`src/rtl/prog_loader_pkg.sv`:
```
// Shared MIPS loader parameters: loader state encoding and default word stride.
package prog_loader_pkg;

    localparam int unsigned ADDR_STEP_DEFAULT = 4;

    typedef enum logic [2:0] {
        ST_IDLE = 3'd0,
        ST_LOAD = 3'd1,
        ST_HOLD = 3'd2,
        ST_RUN  = 3'd3,
        ST_ERR  = 3'd4
    } ld_state_e;

endpackage

```
`src/rtl/prog_loader_release_counter.sv`:
```
// Loadable saturating down-counter timing the processor reset release.
module release_counter #(
    parameter int unsigned width = 2
) (
    input  logic             clk,
    input  logic             rst,
    input  logic             load,
    input  logic [width-1:0] load_val,
    input  logic             en,
    output logic             zero_c
);

    logic [width-1:0] count;

    always_ff @(posedge clk or posedge rst) begin
        if (rst) begin
            count <= '0;
        end else if (load) begin
            count <= load_val;
        end else if (en && (count != '0)) begin
            count <= count - width'(1);
        end
    end

    assign zero_c = (count == '0);

endmodule

```
`src/rtl/prog_loader.sv`:
```
// Streams program words into instruction memory while holding the CPU in reset,
// then releases the CPU a fixed number of cycles after the final write.
module prog_loader
    import prog_loader_pkg::*;
#(
    parameter int unsigned              mem_width      = 32,
    parameter int unsigned              mem_add_width  = 32,
    parameter int unsigned              mem_depth      = 256,
    parameter logic [mem_add_width-1:0] base_addr      = '0,
    parameter int unsigned              addr_step      = ADDR_STEP_DEFAULT,
    parameter int unsigned              release_cycles = 4
) (
    input  logic                       clk,
    input  logic                       rst,
    input  logic                       start,
    input  logic                       in_valid,
    input  logic [mem_width-1:0]       in_data,
    input  logic                       in_last,
    output logic                       in_ready,
    output logic                       mem_we,
    output logic [mem_add_width-1:0]   mem_addr,
    output logic [mem_width-1:0]       mem_wdata,
    output logic                       cpu_rst,
    output logic                       busy,
    output logic                       done,
    output logic                       err,
    output logic [$clog2(mem_depth):0] word_count
);

    localparam int unsigned cnt_w    = $clog2(mem_depth) + 1;
    localparam int unsigned rel_w    = (release_cycles > 1) ? $clog2(release_cycles) : 1;
    localparam int unsigned rel_init = (release_cycles > 0) ? (release_cycles - 1) : 0;

    ld_state_e state, state_next;

    logic                     xfer;
    logic                     session_start;
    logic                     rel_load;
    logic                     rel_zero_c;
    logic [mem_add_width-1:0] ptr;

    // State register
    always_ff @(posedge clk or posedge rst) begin
        if (rst) begin
            state <= ST_IDLE;
        end else begin
            state <= state_next;
        end
    end

    // Next state and per-cycle strobes
    always_comb begin
        state_next    = state;
        xfer          = 1'b0;
        session_start = 1'b0;
        rel_load      = 1'b0;
        case (state)
            ST_IDLE, ST_RUN, ST_ERR: begin
                if (start) begin
                    state_next    = ST_LOAD;
                    session_start = 1'b1;
                end
            end
            ST_LOAD: begin
                if (in_valid && in_ready) begin
                    xfer = 1'b1;
                    if (in_last) begin
                        state_next = ST_HOLD;
                        rel_load   = 1'b1;
                    end else if ((word_count + cnt_w'(1)) == cnt_w'(mem_depth)) begin
                        state_next = ST_ERR;
                    end
                end
            end
            ST_HOLD: begin
                if (rel_zero_c) begin
                    state_next = ST_RUN;
                end
            end
            default: begin
                state_next = ST_IDLE;
            end
        endcase
    end

    // Loaded on the final transfer so it expires on the last HOLD cycle
    release_counter #(
        .width (rel_w)
    ) u_release_counter (
        .clk      (clk),
        .rst      (rst),
        .load     (rel_load),
        .load_val (rel_w'(rel_init)),
        .en       (state == ST_HOLD),
        .zero_c   (rel_zero_c)
    );

    // Write port, address pointer and session bookkeeping
    always_ff @(posedge clk or posedge rst) begin
        if (rst) begin
            mem_we     <= 1'b0;
            mem_addr   <= base_addr;
            mem_wdata  <= '0;
            ptr        <= base_addr;
            word_count <= '0;
        end else begin
            mem_we <= xfer;
            if (session_start) begin
                ptr        <= base_addr;
                word_count <= '0;
            end else if (xfer) begin
                mem_addr   <= ptr;
                mem_wdata  <= in_data;
                ptr        <= ptr + mem_add_width'(addr_step);
                word_count <= word_count + cnt_w'(1);
            end
        end
    end

    // Status outputs follow the state being entered
    always_ff @(posedge clk or posedge rst) begin
        if (rst) begin
            in_ready <= 1'b0;
            cpu_rst  <= 1'b1;
            busy     <= 1'b0;
            done     <= 1'b0;
            err      <= 1'b0;
        end else begin
            in_ready <= (state_next == ST_LOAD);
            cpu_rst  <= (state_next != ST_RUN);
            busy     <= (state_next == ST_LOAD) || (state_next == ST_HOLD);
            done     <= (state_next == ST_RUN);
            err      <= (state_next == ST_ERR);
        end
    end

endmodule
```
`config.mk`:
```
export PLATFORM = asap7
export DESIGN_NAME = prog_loader
export DESIGN_NICKNAME = d
export VERILOG_FILES = /design/src/rtl/prog_loader_pkg.sv /design/src/rtl/prog_loader_release_counter.sv /design/src/rtl/prog_loader.sv
export SDC_FILE = /design/constraint.sdc
export NUM_CORES = 1
export LEC_CHECK = 0
export BUFFER_PORTS_ARGS = -buffer_cell BUFx2_ASAP7_75t_R
export CORE_ASPECT_RATIO = 0.7
export CORE_MARGIN = 1.2
export CORE_UTILIZATION = 39
export CORNER = TC
export CTS_BUF_LIST = BUFx8_ASAP7_75t_R
export DETAILED_ROUTE_END_ITERATION = 16
export GPL_TIMING_DRIVEN = 1
export SYNTH_ARGS = -nofsm -noshare
export SYNTH_HDL_FRONTEND = slang
export SYNTH_HIERARCHICAL = 1
export SYNTH_MINIMUM_KEEP_SIZE = 0
export SYNTH_SLANG_ARGS = --single-unit
```
`constraint.sdc`:
```
# times in ps, capacitances in fF
create_clock -name clk -period 430 [get_ports clk]
set_input_delay 64.5 -clock clk [delete_from_list [all_inputs] [get_ports clk]]
set_output_delay 64.5 -clock clk [all_outputs]
set_load 10 [all_outputs]
```
== After elaboration in Yosys (flattened, before gate mapping) ==
Index checks and enable logic that the tools add are counted.
Word-level totals
  word-level logic and storage cells: 55
  bits of input ports: 37
  bits in registers: 116
Cells by class
  bitwise gates (word level): 1
  reductions and logical operators: 10
  mux-type cells: 19
  eq/ne operators: 10
  add/sub/neg operators: 3
Operators with widths (number)
  32-bit 2-to-1 mux: 2
  32-bit by 3-bit adder with 32-bit output, second input constant: 1
  9-bit 2-to-1 mux: 2
  3-bit 2-to-1 mux: 5
  3-bit by 2-bit equality test with 1-bit output, second input constant: 4
  9-bit by 1-bit adder with 9-bit output, second input constant: 1
  9-bit equality test, second input constant: 1
  3-bit case mux with 3 select lines: 1
  1-bit 2-to-1 mux: 7
  3-bit by 1-bit equality test with 1-bit output, second input constant: 2
  3-bit equality test, second input constant: 2
  2-bit nonzero test: 3
  2-bit 2-to-1 mux: 2
  3-bit zero test: 1
  3-bit by 2-bit != test with 1-bit output, second input constant: 1
  3-bit OR reduction: 1
  1-bit logical AND: 2
  2-bit zero test: 1
  2-bit AND reduction: 1
  2-bit by 1-bit subtractor with 2-bit output, second input constant: 1
  1-bit logical OR: 1
  1-bit NOT: 1

== Logic depth before layout (Yosys ltp) ==
Gate-level depths: netlist of run 1.
  depth after elaboration: 8
  gate-level depth with buffers: 7
  gate-level depth less buffers: 6

== Cells and area by module ==
The synthesis of run 1 kept the hierarchy.
Modules (own cells, without submodules)
  prog_loader: instances 1, sequential area each 41.320 um^2, cells an instance 522, area an instance 76.603 um^2
  release_counter: instances 1, sequential area each 0.758 um^2, cells an instance 12, area an instance 1.648 um^2

== Worst setup path before layout of run 1 ==
Ideal clock, no wire load.
  kind: register to register
  start: register, netlist name err
  end: register word_count[6]
  arrival: 292.2 ps
  slack: 116.3 ps
  period minus slack after synthesis: 313.7 ps
  path buffers: 2
  data required time: 408.6 ps
  stages on the path, launching flop included: 8
  cell sequence: DFFASRHQNx1 INVx4 OR5x1 BUFx3 BUFx3 OR5x1 NAND2x1 AND3x1
RTL lines
  end signal: assignment: RTL line prog_loader.sv:115  | word_count <= word_count + cnt_w'(1);
  end: declaration: RTL line prog_loader.sv:27  | output logic [$clog2(mem_depth):0] word_count

==> out/results.tsv, run 1 <==
metric	value	unit
result_of_the_run	completed	
r2r_setup_slack	77	ps
cts_resized	0	
layout-drive-gt1-share	38.4	%
path_class	flip-flop to flip-flop	
setup_total_negative_slack	0	ps
synth.area.top_cells	DFFASRHQNx1_ASAP7_75t_R, OA21x2_ASAP7_75t_R, INVx1_ASAP7_75t_R	
first_global_vias	4963	
synth_ff_type	DFFASRHQNx1_ASAP7_75t_R	
core_area	196	µm²
yosys_warnings	33	
postCtsSetupBuffers	0	
post-place-ws	90.9	ps
chipHeight	14.3	µm
grt_overflow	0	
synthDominantCellAreaShare	53.8	%
grt_pass1_wl	2420	µm
grt_setup_unrepaired	no	
numClockSinks	111	
cts.hold.buffers_added	0	
setup_ws	77.2	ps
setup.worst_path.start_class	flip-flop	
track_usage	6.68	%
cp_num_buf_inv	3	
yosys-top-cells-count	DFFASRHQNx1_ASAP7_75t_R, INVx1_ASAP7_75t_R, OA21x2_ASAP7_75t_R	
drc	0	
timing.critical_path.required	469	ps
worstMarginPinSlew	206	ps
setup_violations	0	
critPathArrivalTime	392	ps
grt_max_degree	86	
avg_inst_size_synth	0.147	µm²
clkLatencyLatePin	58	ps
place.detailed.hpwl	1090	µm
num_antenna_cells	0	
worstRegToRegCells	6	
hold_viol_final	0	
vdd_drop_max	6.28	mV
num_rows	43	
nets	787	
cts.htree.levels	3	
clock_path_buffers	2	
area_growth_syn_to_layout	22.0	%
clkSlewWorstSetupHoldPaths	21	ps
final.fill_count	1051	
yosysUniqueCellTypes	33	
power_density	15500	nW/µm²
wl	1490	µm
route.vias.total	5317	
die_area	275	µm²
numCtsBuffers	9	
timing.critical_path.fanout_max	85	
post_synth_inst_count	534	
worst_r2r_endpoint	ptr[2]	
layout_worst_path_cycle_share	82.1	%
via_per_inst	6.32	
die_x_extent	19.3	µm
wire_per_inst	1.78	µm
cp_capture_type	flip-flop	
timing.critical_path.cells	INVx4 -> OR5x1 -> INVx3 -> BUFx24 -> AND2x2 -> OA21x2	
drt-pass1-iter-count	4	
clockRootBuffer	BUFx8_ASAP7_75t_R	
leakagePower	0.0667	µW
routabilityCongestion	0.527	
syn_area	78.3	µm²
drtAntennaViolNets	0	
placement.io_buffers	113	
drt_iter0_markers	112	
post-synth-top-count-cell	DFFASRHQNx1_ASAP7_75t_R	
layout_min_cycle_time	353	ps
cap_violations	0	
floorplan.initialDensity	40.0	%
hold_path.class	primary input to asynchronous set/reset pin	
timing.hold.ws	8.94	ps
synth_async_sr_flop_share	100	%
timing.critical_path.slowest_cell_delay	83	ps
number_of_top_level_pins	116	
worst_path_max_delay_cell	DFFASRHQNx1_ASAP7_75t_R	
ys_seq_elements	111	
tritoncts	built	
maxSlewHeadroom	35.7	%
synth-seq-area-share	53.8	%
post-synth-top-area-cell	DFFASRHQNx1_ASAP7_75t_R	
finalClockSkew	4.93	ps
critical_path.top_delay_family	simple AND/OR/NAND/NOR gates	
max_freq	2830	MHz
final_max_slew_viol_count	0	
timing.rr.start	err	
state kept, by name, indices dropped and copies added, names as in the netlist:
| signal | cells |
|---|---|
| in_ready | 1 |
| mem_wdata | 32 |
| cpu_rst | 1 |
| done | 1 |
| mem_addr | 30 |
| mem_we | 1 |
| err | 1 |
| word_count | 9 |
| u_release_counter/count | 2 |
| state | 2 |
| ptr | 30 |
| busy | 1 |
cell type report:
type	instances	area (µm²)	share of cell area (%)
Tie cell	115	5.03	5.27
Inverter	97	4.36	4.57
Sequential cell	111	42.1	44.1
Clock inverter	6	0.729	0.764
Clock buffer	10	1.75	1.83
Multi-Input combinational cell	298	29.8	31.2
Tap cell	86	2.51	2.63
Timing Repair Buffer	118	9.20	9.64
logic make-up (layout without fill, tap and decap cells):
group,after synthesis,after routing,share of synthesized area (%)
compound gates,96,96,13.3
other cells,3,115,0.168
simple gates,188,188,21.9
buf+inv,122,231,7.99
flops,111,111,53.8
xor+xnor,14,14,2.87
routing by layer:
layer  global-route usage, %  wire [µm]
M7                         0          0
M6                         0          0
M5                      1.61         52
M4                      3.64        155
M3                      12.5        693
M2                      15.2        593
worst register-to-register path, delay by kind of cell, from the launching register on:
kind,cells,stage delay [ps]
buffers and inverters,3,96
AND/OR/NAND/NOR,2,134
flip-flops,1,83
AO/OA/AOI/OAI,1,23
placed cells by master, fill, tap and decap left out, types with 7 or more instances in the layout:
cell type                synthesis  routed
BUFx2_ASAP7_75t_R               21     113
XNOR2x2_ASAP7_75t_R              8       8
NAND2x1_ASAP7_75t_R             39      39
OR3x1_ASAP7_75t_R               21      21
OA21x2_ASAP7_75t_R              67      67
OR2x2_ASAP7_75t_R               42      42
OAI21x1_ASAP7_75t_R              9       9
DFFASRHQNx1_ASAP7_75t_R        111     111
AND3x1_ASAP7_75t_R              23      23
BUFx8_ASAP7_75t_R                0      10
OR5x1_ASAP7_75t_R                8       8
NOR2x1_ASAP7_75t_R              13      13
TIEHIx1_ASAP7_75t_R              2     113
OR4x1_ASAP7_75t_R               13      13
AND2x2_ASAP7_75t_R              19      19
AO21x1_ASAP7_75t_R               7       7
INVx1_ASAP7_75t_R               94      93
power breakdown:
group | switching [µW] | internal (µW)
Clock | 106 | 86.3
Combinational | 569 | 260
Sequential | 44.3 | 418
Total | 719 | 764
metrics by stage:
| step | util [%] | instance area, µm² | power, µW | cells |
|---|---|---|---|---|
| 2_1_floorplan | - | 83.2 | 1150 | 646 |
| 3_3_place_gp | 47.5 | 93.0 | 1300 | 825 |
| 3_5_place_dp | 47.5 | 93.0 | 1300 | 825 |
| 4_1_cts | 48.8 | 95.4 | 1500 | 841 |
| 5_1_grt | 48.8 | 95.4 | 1530 | 841 |
| 6_report | 48.8 | 95.4 | 1480 | 841 |
how the worst max path moves through the flow:
stage          startpoint       endpoint  slack, ps  cells past startpoint
3_5_place_dp     in_valid         ptr[9]         91                      7
5_1_grt               err         ptr[2]         78                      6
3_3_place_gp     in_valid         ptr[2]         82                      7
6_report              err         ptr[2]         77                      6
4_1_cts               err         ptr[9]         94                      6
2_1_floorplan         err  word_count[6]        116                      7
No activity file was read; power rests on OpenSTA's default activity.
==> run 2: changes to the inputs <==
- clock period: 430 -> 325 ps (I/O delays scaled with it)
==> out/results.tsv, run 2 (synthesized netlist as in run 1, its figures left out) <==
metric	value	unit
layout_worst_path_cycle_share	96.1	%
placed_area	95.3	µm²
drt-pass1-iter-count	3	
clock_path_buffers	2	
r2r_setup_slack	13	ps
wl	1530	µm
wl_m3	681	µm
placement.io_buffers	113	
grt_max_degree	41	
clkLatencyLatePin	57	ps
grt_setup_unrepaired	no	
maxSlewHeadroom	61.8	%
numCtsBuffers	9	
timing.critical_path.slowest_cell_delay	71	ps
layout_commonest_cell	BUFx2_ASAP7_75t_R	
number_of_top_level_pins	116	
result_of_the_run	completed	
postLayoutCellArea	97.7	µm²
cts.htree.levels	3	
numClockSinks	111	
floorplan.initialDensity	40.0	%
p_switching	951	µW
grt_pass1_wl	2490	µm
comb_power_share	56.9	%
power_density	20300	nW/µm²
timing.critical_path.fanout_max	14	
setup_ws	12.6	ps
chipHeight	14.3	µm
core_area	196	µm²
area_growth_syn_to_layout	24.9	%
layout-drive-gt1-share	40.6	%
place.detailed.hpwl	1150	µm
seq_power_share	30.2	%
drt_iter0_markers	86	
tritoncts	built	
route.vias.total	5447	
critPathArrivalTime	351	ps
drtAntennaViolNets	0	
finalClockSkew	3.57	ps
mostFrequentLayoutCells	BUFx2_ASAP7_75t_R, TIEHIx1_ASAP7_75t_R, DFFASRHQNx1_ASAP7_75t_R	
timing.critical_path.cells	INVx4 -> OR5x1 -> BUFx6f -> BUFx3 -> OR3x1 -> NAND2x1 -> OA211x2	
cap_violations	0	
wire_per_inst	1.76	µm
power.share.switching	47.9	%
clkSlewWorstSetupHoldPaths	19	ps
timing.critical_path.required	364	ps
leakagePower	0.0715	µW
final_max_slew_viol_count	0	
postCtsSetupBuffers	0	
m2_length	641	µm
flip_flop_count_of_the_largest_register_after_layout	32	
routabilityCongestion	0.532	
timing.hold.ws	9.50	ps
num_antenna_cells	0	
die_area	275	µm²
first_global_vias	5058	
layoutNonFillerInstCount	871	
place_inst	854	
final.fill_count	1060	
via_per_inst	6.25	
clockRootBuffer	BUFx8_ASAP7_75t_R	
power.internal	1040	µW
nets	817	
max_freq	3200	MHz
post-place-ws	9.10	ps
grt_overflow	0	
cp_capture_type	flip-flop	
num_rows	43	
setup.worst_path.start_class	flip-flop	
worst_path_max_delay_cell	DFFASRHQNx1_ASAP7_75t_R	
track_usage	6.87	%
die_x_extent	19.3	µm
setup_total_negative_slack	0	ps
dr_wl_m4	157	µm
layout_min_cycle_time	312	ps
hold_viol_final	0	
drc	0	
power_frac_clock	12.9	%
worstMarginPinSlew	122	ps
hold_path.class	primary input to asynchronous set/reset pin	
vdd_drop_max	9.58	mV
setup_violations	0	
path_class	flip-flop to flip-flop	
top_register	mem_wdata	
reg.largest.list	mem_wdata: 32 flops, mem_addr: 30 flops, ptr: 30 flops	
==> run 2: path summary, 6_finish.rpt <==
kind	start	to	depth (start not counted)
worst max-delay path	err	ptr[4]	7
worst min-delay path	rst	u_release_counter/count[0]	3
worst max register to register	err	ptr[4]	7
worst min register to register	mem_addr[2]	mem_addr[2]	1
max in group asynchronous	rst	mem_wdata[29]	4
min in group clk	in_data[20]	mem_wdata[20]	3
==> run 2: final cells by class <==
| class | count | area (µm²) | share of cell area, % |
|---|---|---|---|
| Inverter | 97 | 4.36 | 4.46 |
| Clock buffer | 11 | 1.92 | 1.97 |
| Multi-Input combinational cell | 298 | 29.8 | 30.5 |
| Sequential cell | 111 | 42.1 | 43.0 |
| Clock inverter | 5 | 0.394 | 0.403 |
| Timing Repair Buffer | 148 | 11.7 | 11.9 |
| Tie cell | 115 | 5.03 | 5.15 |
| Tap cell | 86 | 2.51 | 2.57 |
==> run 2: what timing repair did <==
| action | in CTS | in global routing |
|---|---|---|
| resized for setup | 0 | 1 |
| hold buffers | 1 | 0 |
| setup endpoints to repair | 0 | 1 |
| hold endpoints to repair | 2 | 0 |
==> run 2: worst max-delay path: cells and delay by family, from the launching register on <==
kind	cells	cell delay (ps)
flip-flops	1	70
AND/OR/NAND/NOR	3	116
buffers and inverters	3	77
AO/OA/AOI/OAI	1	27
==> run 2: metal layers <==
layer  up-vias  track usage [%]  part of all wire (%)
M1        2074                -                     -
M3         264             12.3                    44
M7           -                0                     0
M6           0                0                     0
M4          72             3.61                    10
M2        3037             16.4                    42
M5           0             1.68                   3.3
==> run 2: per-stage QoR <==
step	power (µW)	util, %
finish	1990	50.0
global placement	1740	48.7
global route	2060	50.0
floorplan	1520	-
CTS	2000	50.0
detailed placement	1750	48.7
==> run 2: power groups by stage <==
stage	logic [µW]	clock network [µW]	registers, µW
CTS	1140	262	601
detailed placement	1140	0	611
global placement	1130	0	611
global route	1180	273	606
finish	1130	256	600
floorplan	911	0	612
==> run 3: changes to the inputs <==
- CORE_UTILIZATION: 39 -> 58
- PLACE_DENSITY: unset -> 0.84
==> out/results.tsv, run 3 (synthesized netlist as in run 1, its figures left out) <==
metric	value	unit
timing.critical_path.slowest_cell_delay	71	ps
result_of_the_run	completed	
tritoncts	built	
cts.htree.levels	3	
timing.hold.ws	8.72	ps
via_per_inst	6.42	
placement.io_buffers	113	
route.vias.total	5446	
use_m2	21.0	%
numCtsBuffers	9	
drt-pass1-iter-count	3	
layout_min_cycle_time	310	ps
hold_path.class	primary input to asynchronous set/reset pin	
wl	1480	µm
vdd_drop_max	8.75	mV
path_class	flip-flop to flip-flop	
clock_path_buffers	2	
cp_capture_type	flip-flop	
layout_commonest_cell	BUFx2_ASAP7_75t_R	
top_register	mem_wdata	
hold_viol_final	0	
core_area	131	µm²
layout_worst_path_cycle_share	95.3	%
clkLatencyLatePin	57	ps
drt_iter0_markers	143	
setup_violations	0	
track_usage	9.30	%
flip_flop_count_of_the_largest_register_after_layout	32	
nets	811	
clockRootBuffer	BUFx8_ASAP7_75t_R	
leakagePower	0.0706	µW
finalClockSkew	4.87	ps
timing.critical_path.cells	INVx4 -> OR5x1 -> BUFx3 -> OR5x1 -> XOR2x2 -> AND2x2	
max_freq	3230	MHz
reg.largest.list	mem_wdata: 32 flops, mem_addr: 30 flops, ptr: 30 flops	
timing.critical_path.fanout_max	12	
num_antenna_cells	0	
postCtsSetupBuffers	0	
area_growth_syn_to_layout	23.6	%
drtAntennaViolNets	0	
gr-usage-m3	18.6	%
wl_m3	721	µm
timing.critical_path.required	362	ps
worstMarginPinSlew	172	ps
final_max_slew_viol_count	0	
cap_violations	0	
clkSlewWorstSetupHoldPaths	22	ps
grt_setup_unrepaired	no	
routabilityCongestion	0.545	
chipHeight	12.1	µm
setup.worst_path.start_class	flip-flop	
floorplan.initialDensity	59.9	%
dr_wl_m4	173	µm
maxSlewHeadroom	46.4	%
power_density	20400	nW/µm²
numClockSinks	111	
die_x_extent	16.3	µm
grt_overflow	0	
global_route.usage.m4	3.53	%
setup_total_negative_slack	0	ps
grt_pass1_wl	2440	µm
wire_per_inst	1.75	µm
die_area	197	µm²
timing.critical_path.mode_cell	OR5x1_ASAP7_75t_R	
mostFrequentLayoutCells	BUFx2_ASAP7_75t_R, TIEHIx1_ASAP7_75t_R, DFFASRHQNx1_ASAP7_75t_R	
first_global_vias	5199	
number_of_top_level_pins	116	
critPathArrivalTime	347	ps
grt_max_degree	96	
worst_path_max_delay_cell	DFFASRHQNx1_ASAP7_75t_R	
grt-busiest-layer	M2	
num_rows	35	
m2_length	524	µm
place.detailed.hpwl	1110	µm
layout-drive-gt1-share	40.1	%
drc	0	
[run 3: path summary, 6_finish.rpt]
check                             from                          to  slack, ps  depth (start not counted)
hold reg to reg            mem_addr[2]                 mem_addr[2]         59                          1
setup reg to reg                   err                      ptr[9]         15                          6
min in group clk           in_data[20]               mem_wdata[20]         29                          3
setup / recovery                   err                      ptr[9]         15                          6
max in group asynchronous          rst               mem_wdata[31]        184                          4
hold / removal                     rst  u_release_counter/count[1]          9                          3
[run 3: timing repair]
| item | in CTS | in global routing |
|---|---|---|
| endpoints found under the hold margin | 2 | 0 |
| hold buffers | 1 | 0 |
| resized for setup | 0 | 0 |
[run 3: per-layer routing]
| layer | up-vias | part of all wire (%) |
|---|---|---|
| M1 | 2061 | - |
| M2 | 2959 | 35 |
| M3 | 355 | 49 |
| M4 | 71 | 12 |
| M5 | 0 | 4.2 |
| M6 | 0 | 0 |
| M7 | - | 0 |
[run 3: worst max-delay path, delay by kind of cell, from the launching register on]
| kind | cells | cell delay, ps |
|---|---|---|
| simple gates | 3 | 131 |
| buf+inv | 2 | 50 |
| flops | 1 | 71 |
| xor+xnor | 1 | 36 |
[run 3: power by group]
part	internal, µW	switching [µW]	leakage, µW
registers	553	49.3	0.0186
clock network	112	134	0.00287
logic	357	767	0.0491
total	1020	950	0.0706
[run 3: layout make-up]
type | instances | area, µm²
clock buffers | 10 | 1.75
clock inverters | 5 | 0.423
fillers | 637 | 33.9
inverters | 97 | 4.36
multi-input cells | 298 | 29.8
flip-flops and latches | 111 | 42.1
well taps | 70 | 2.04
tie cells | 115 | 5.03
repair buffers | 142 | 11.2
[run 3: through the flow]
stage	instance area, µm²	setup WS (ps)	power (µW)	util, %	instances
floorplan	83.2	11.3	1520	-	646
global placement	94.4	26.3	1730	72.3	832
detailed placement	94.4	23.1	1740	72.3	832
CTS	96.7	17.5	1980	74.0	848
global route	96.7	5.85	2030	74.0	848
finish	96.7	15.2	1970	74.0	848
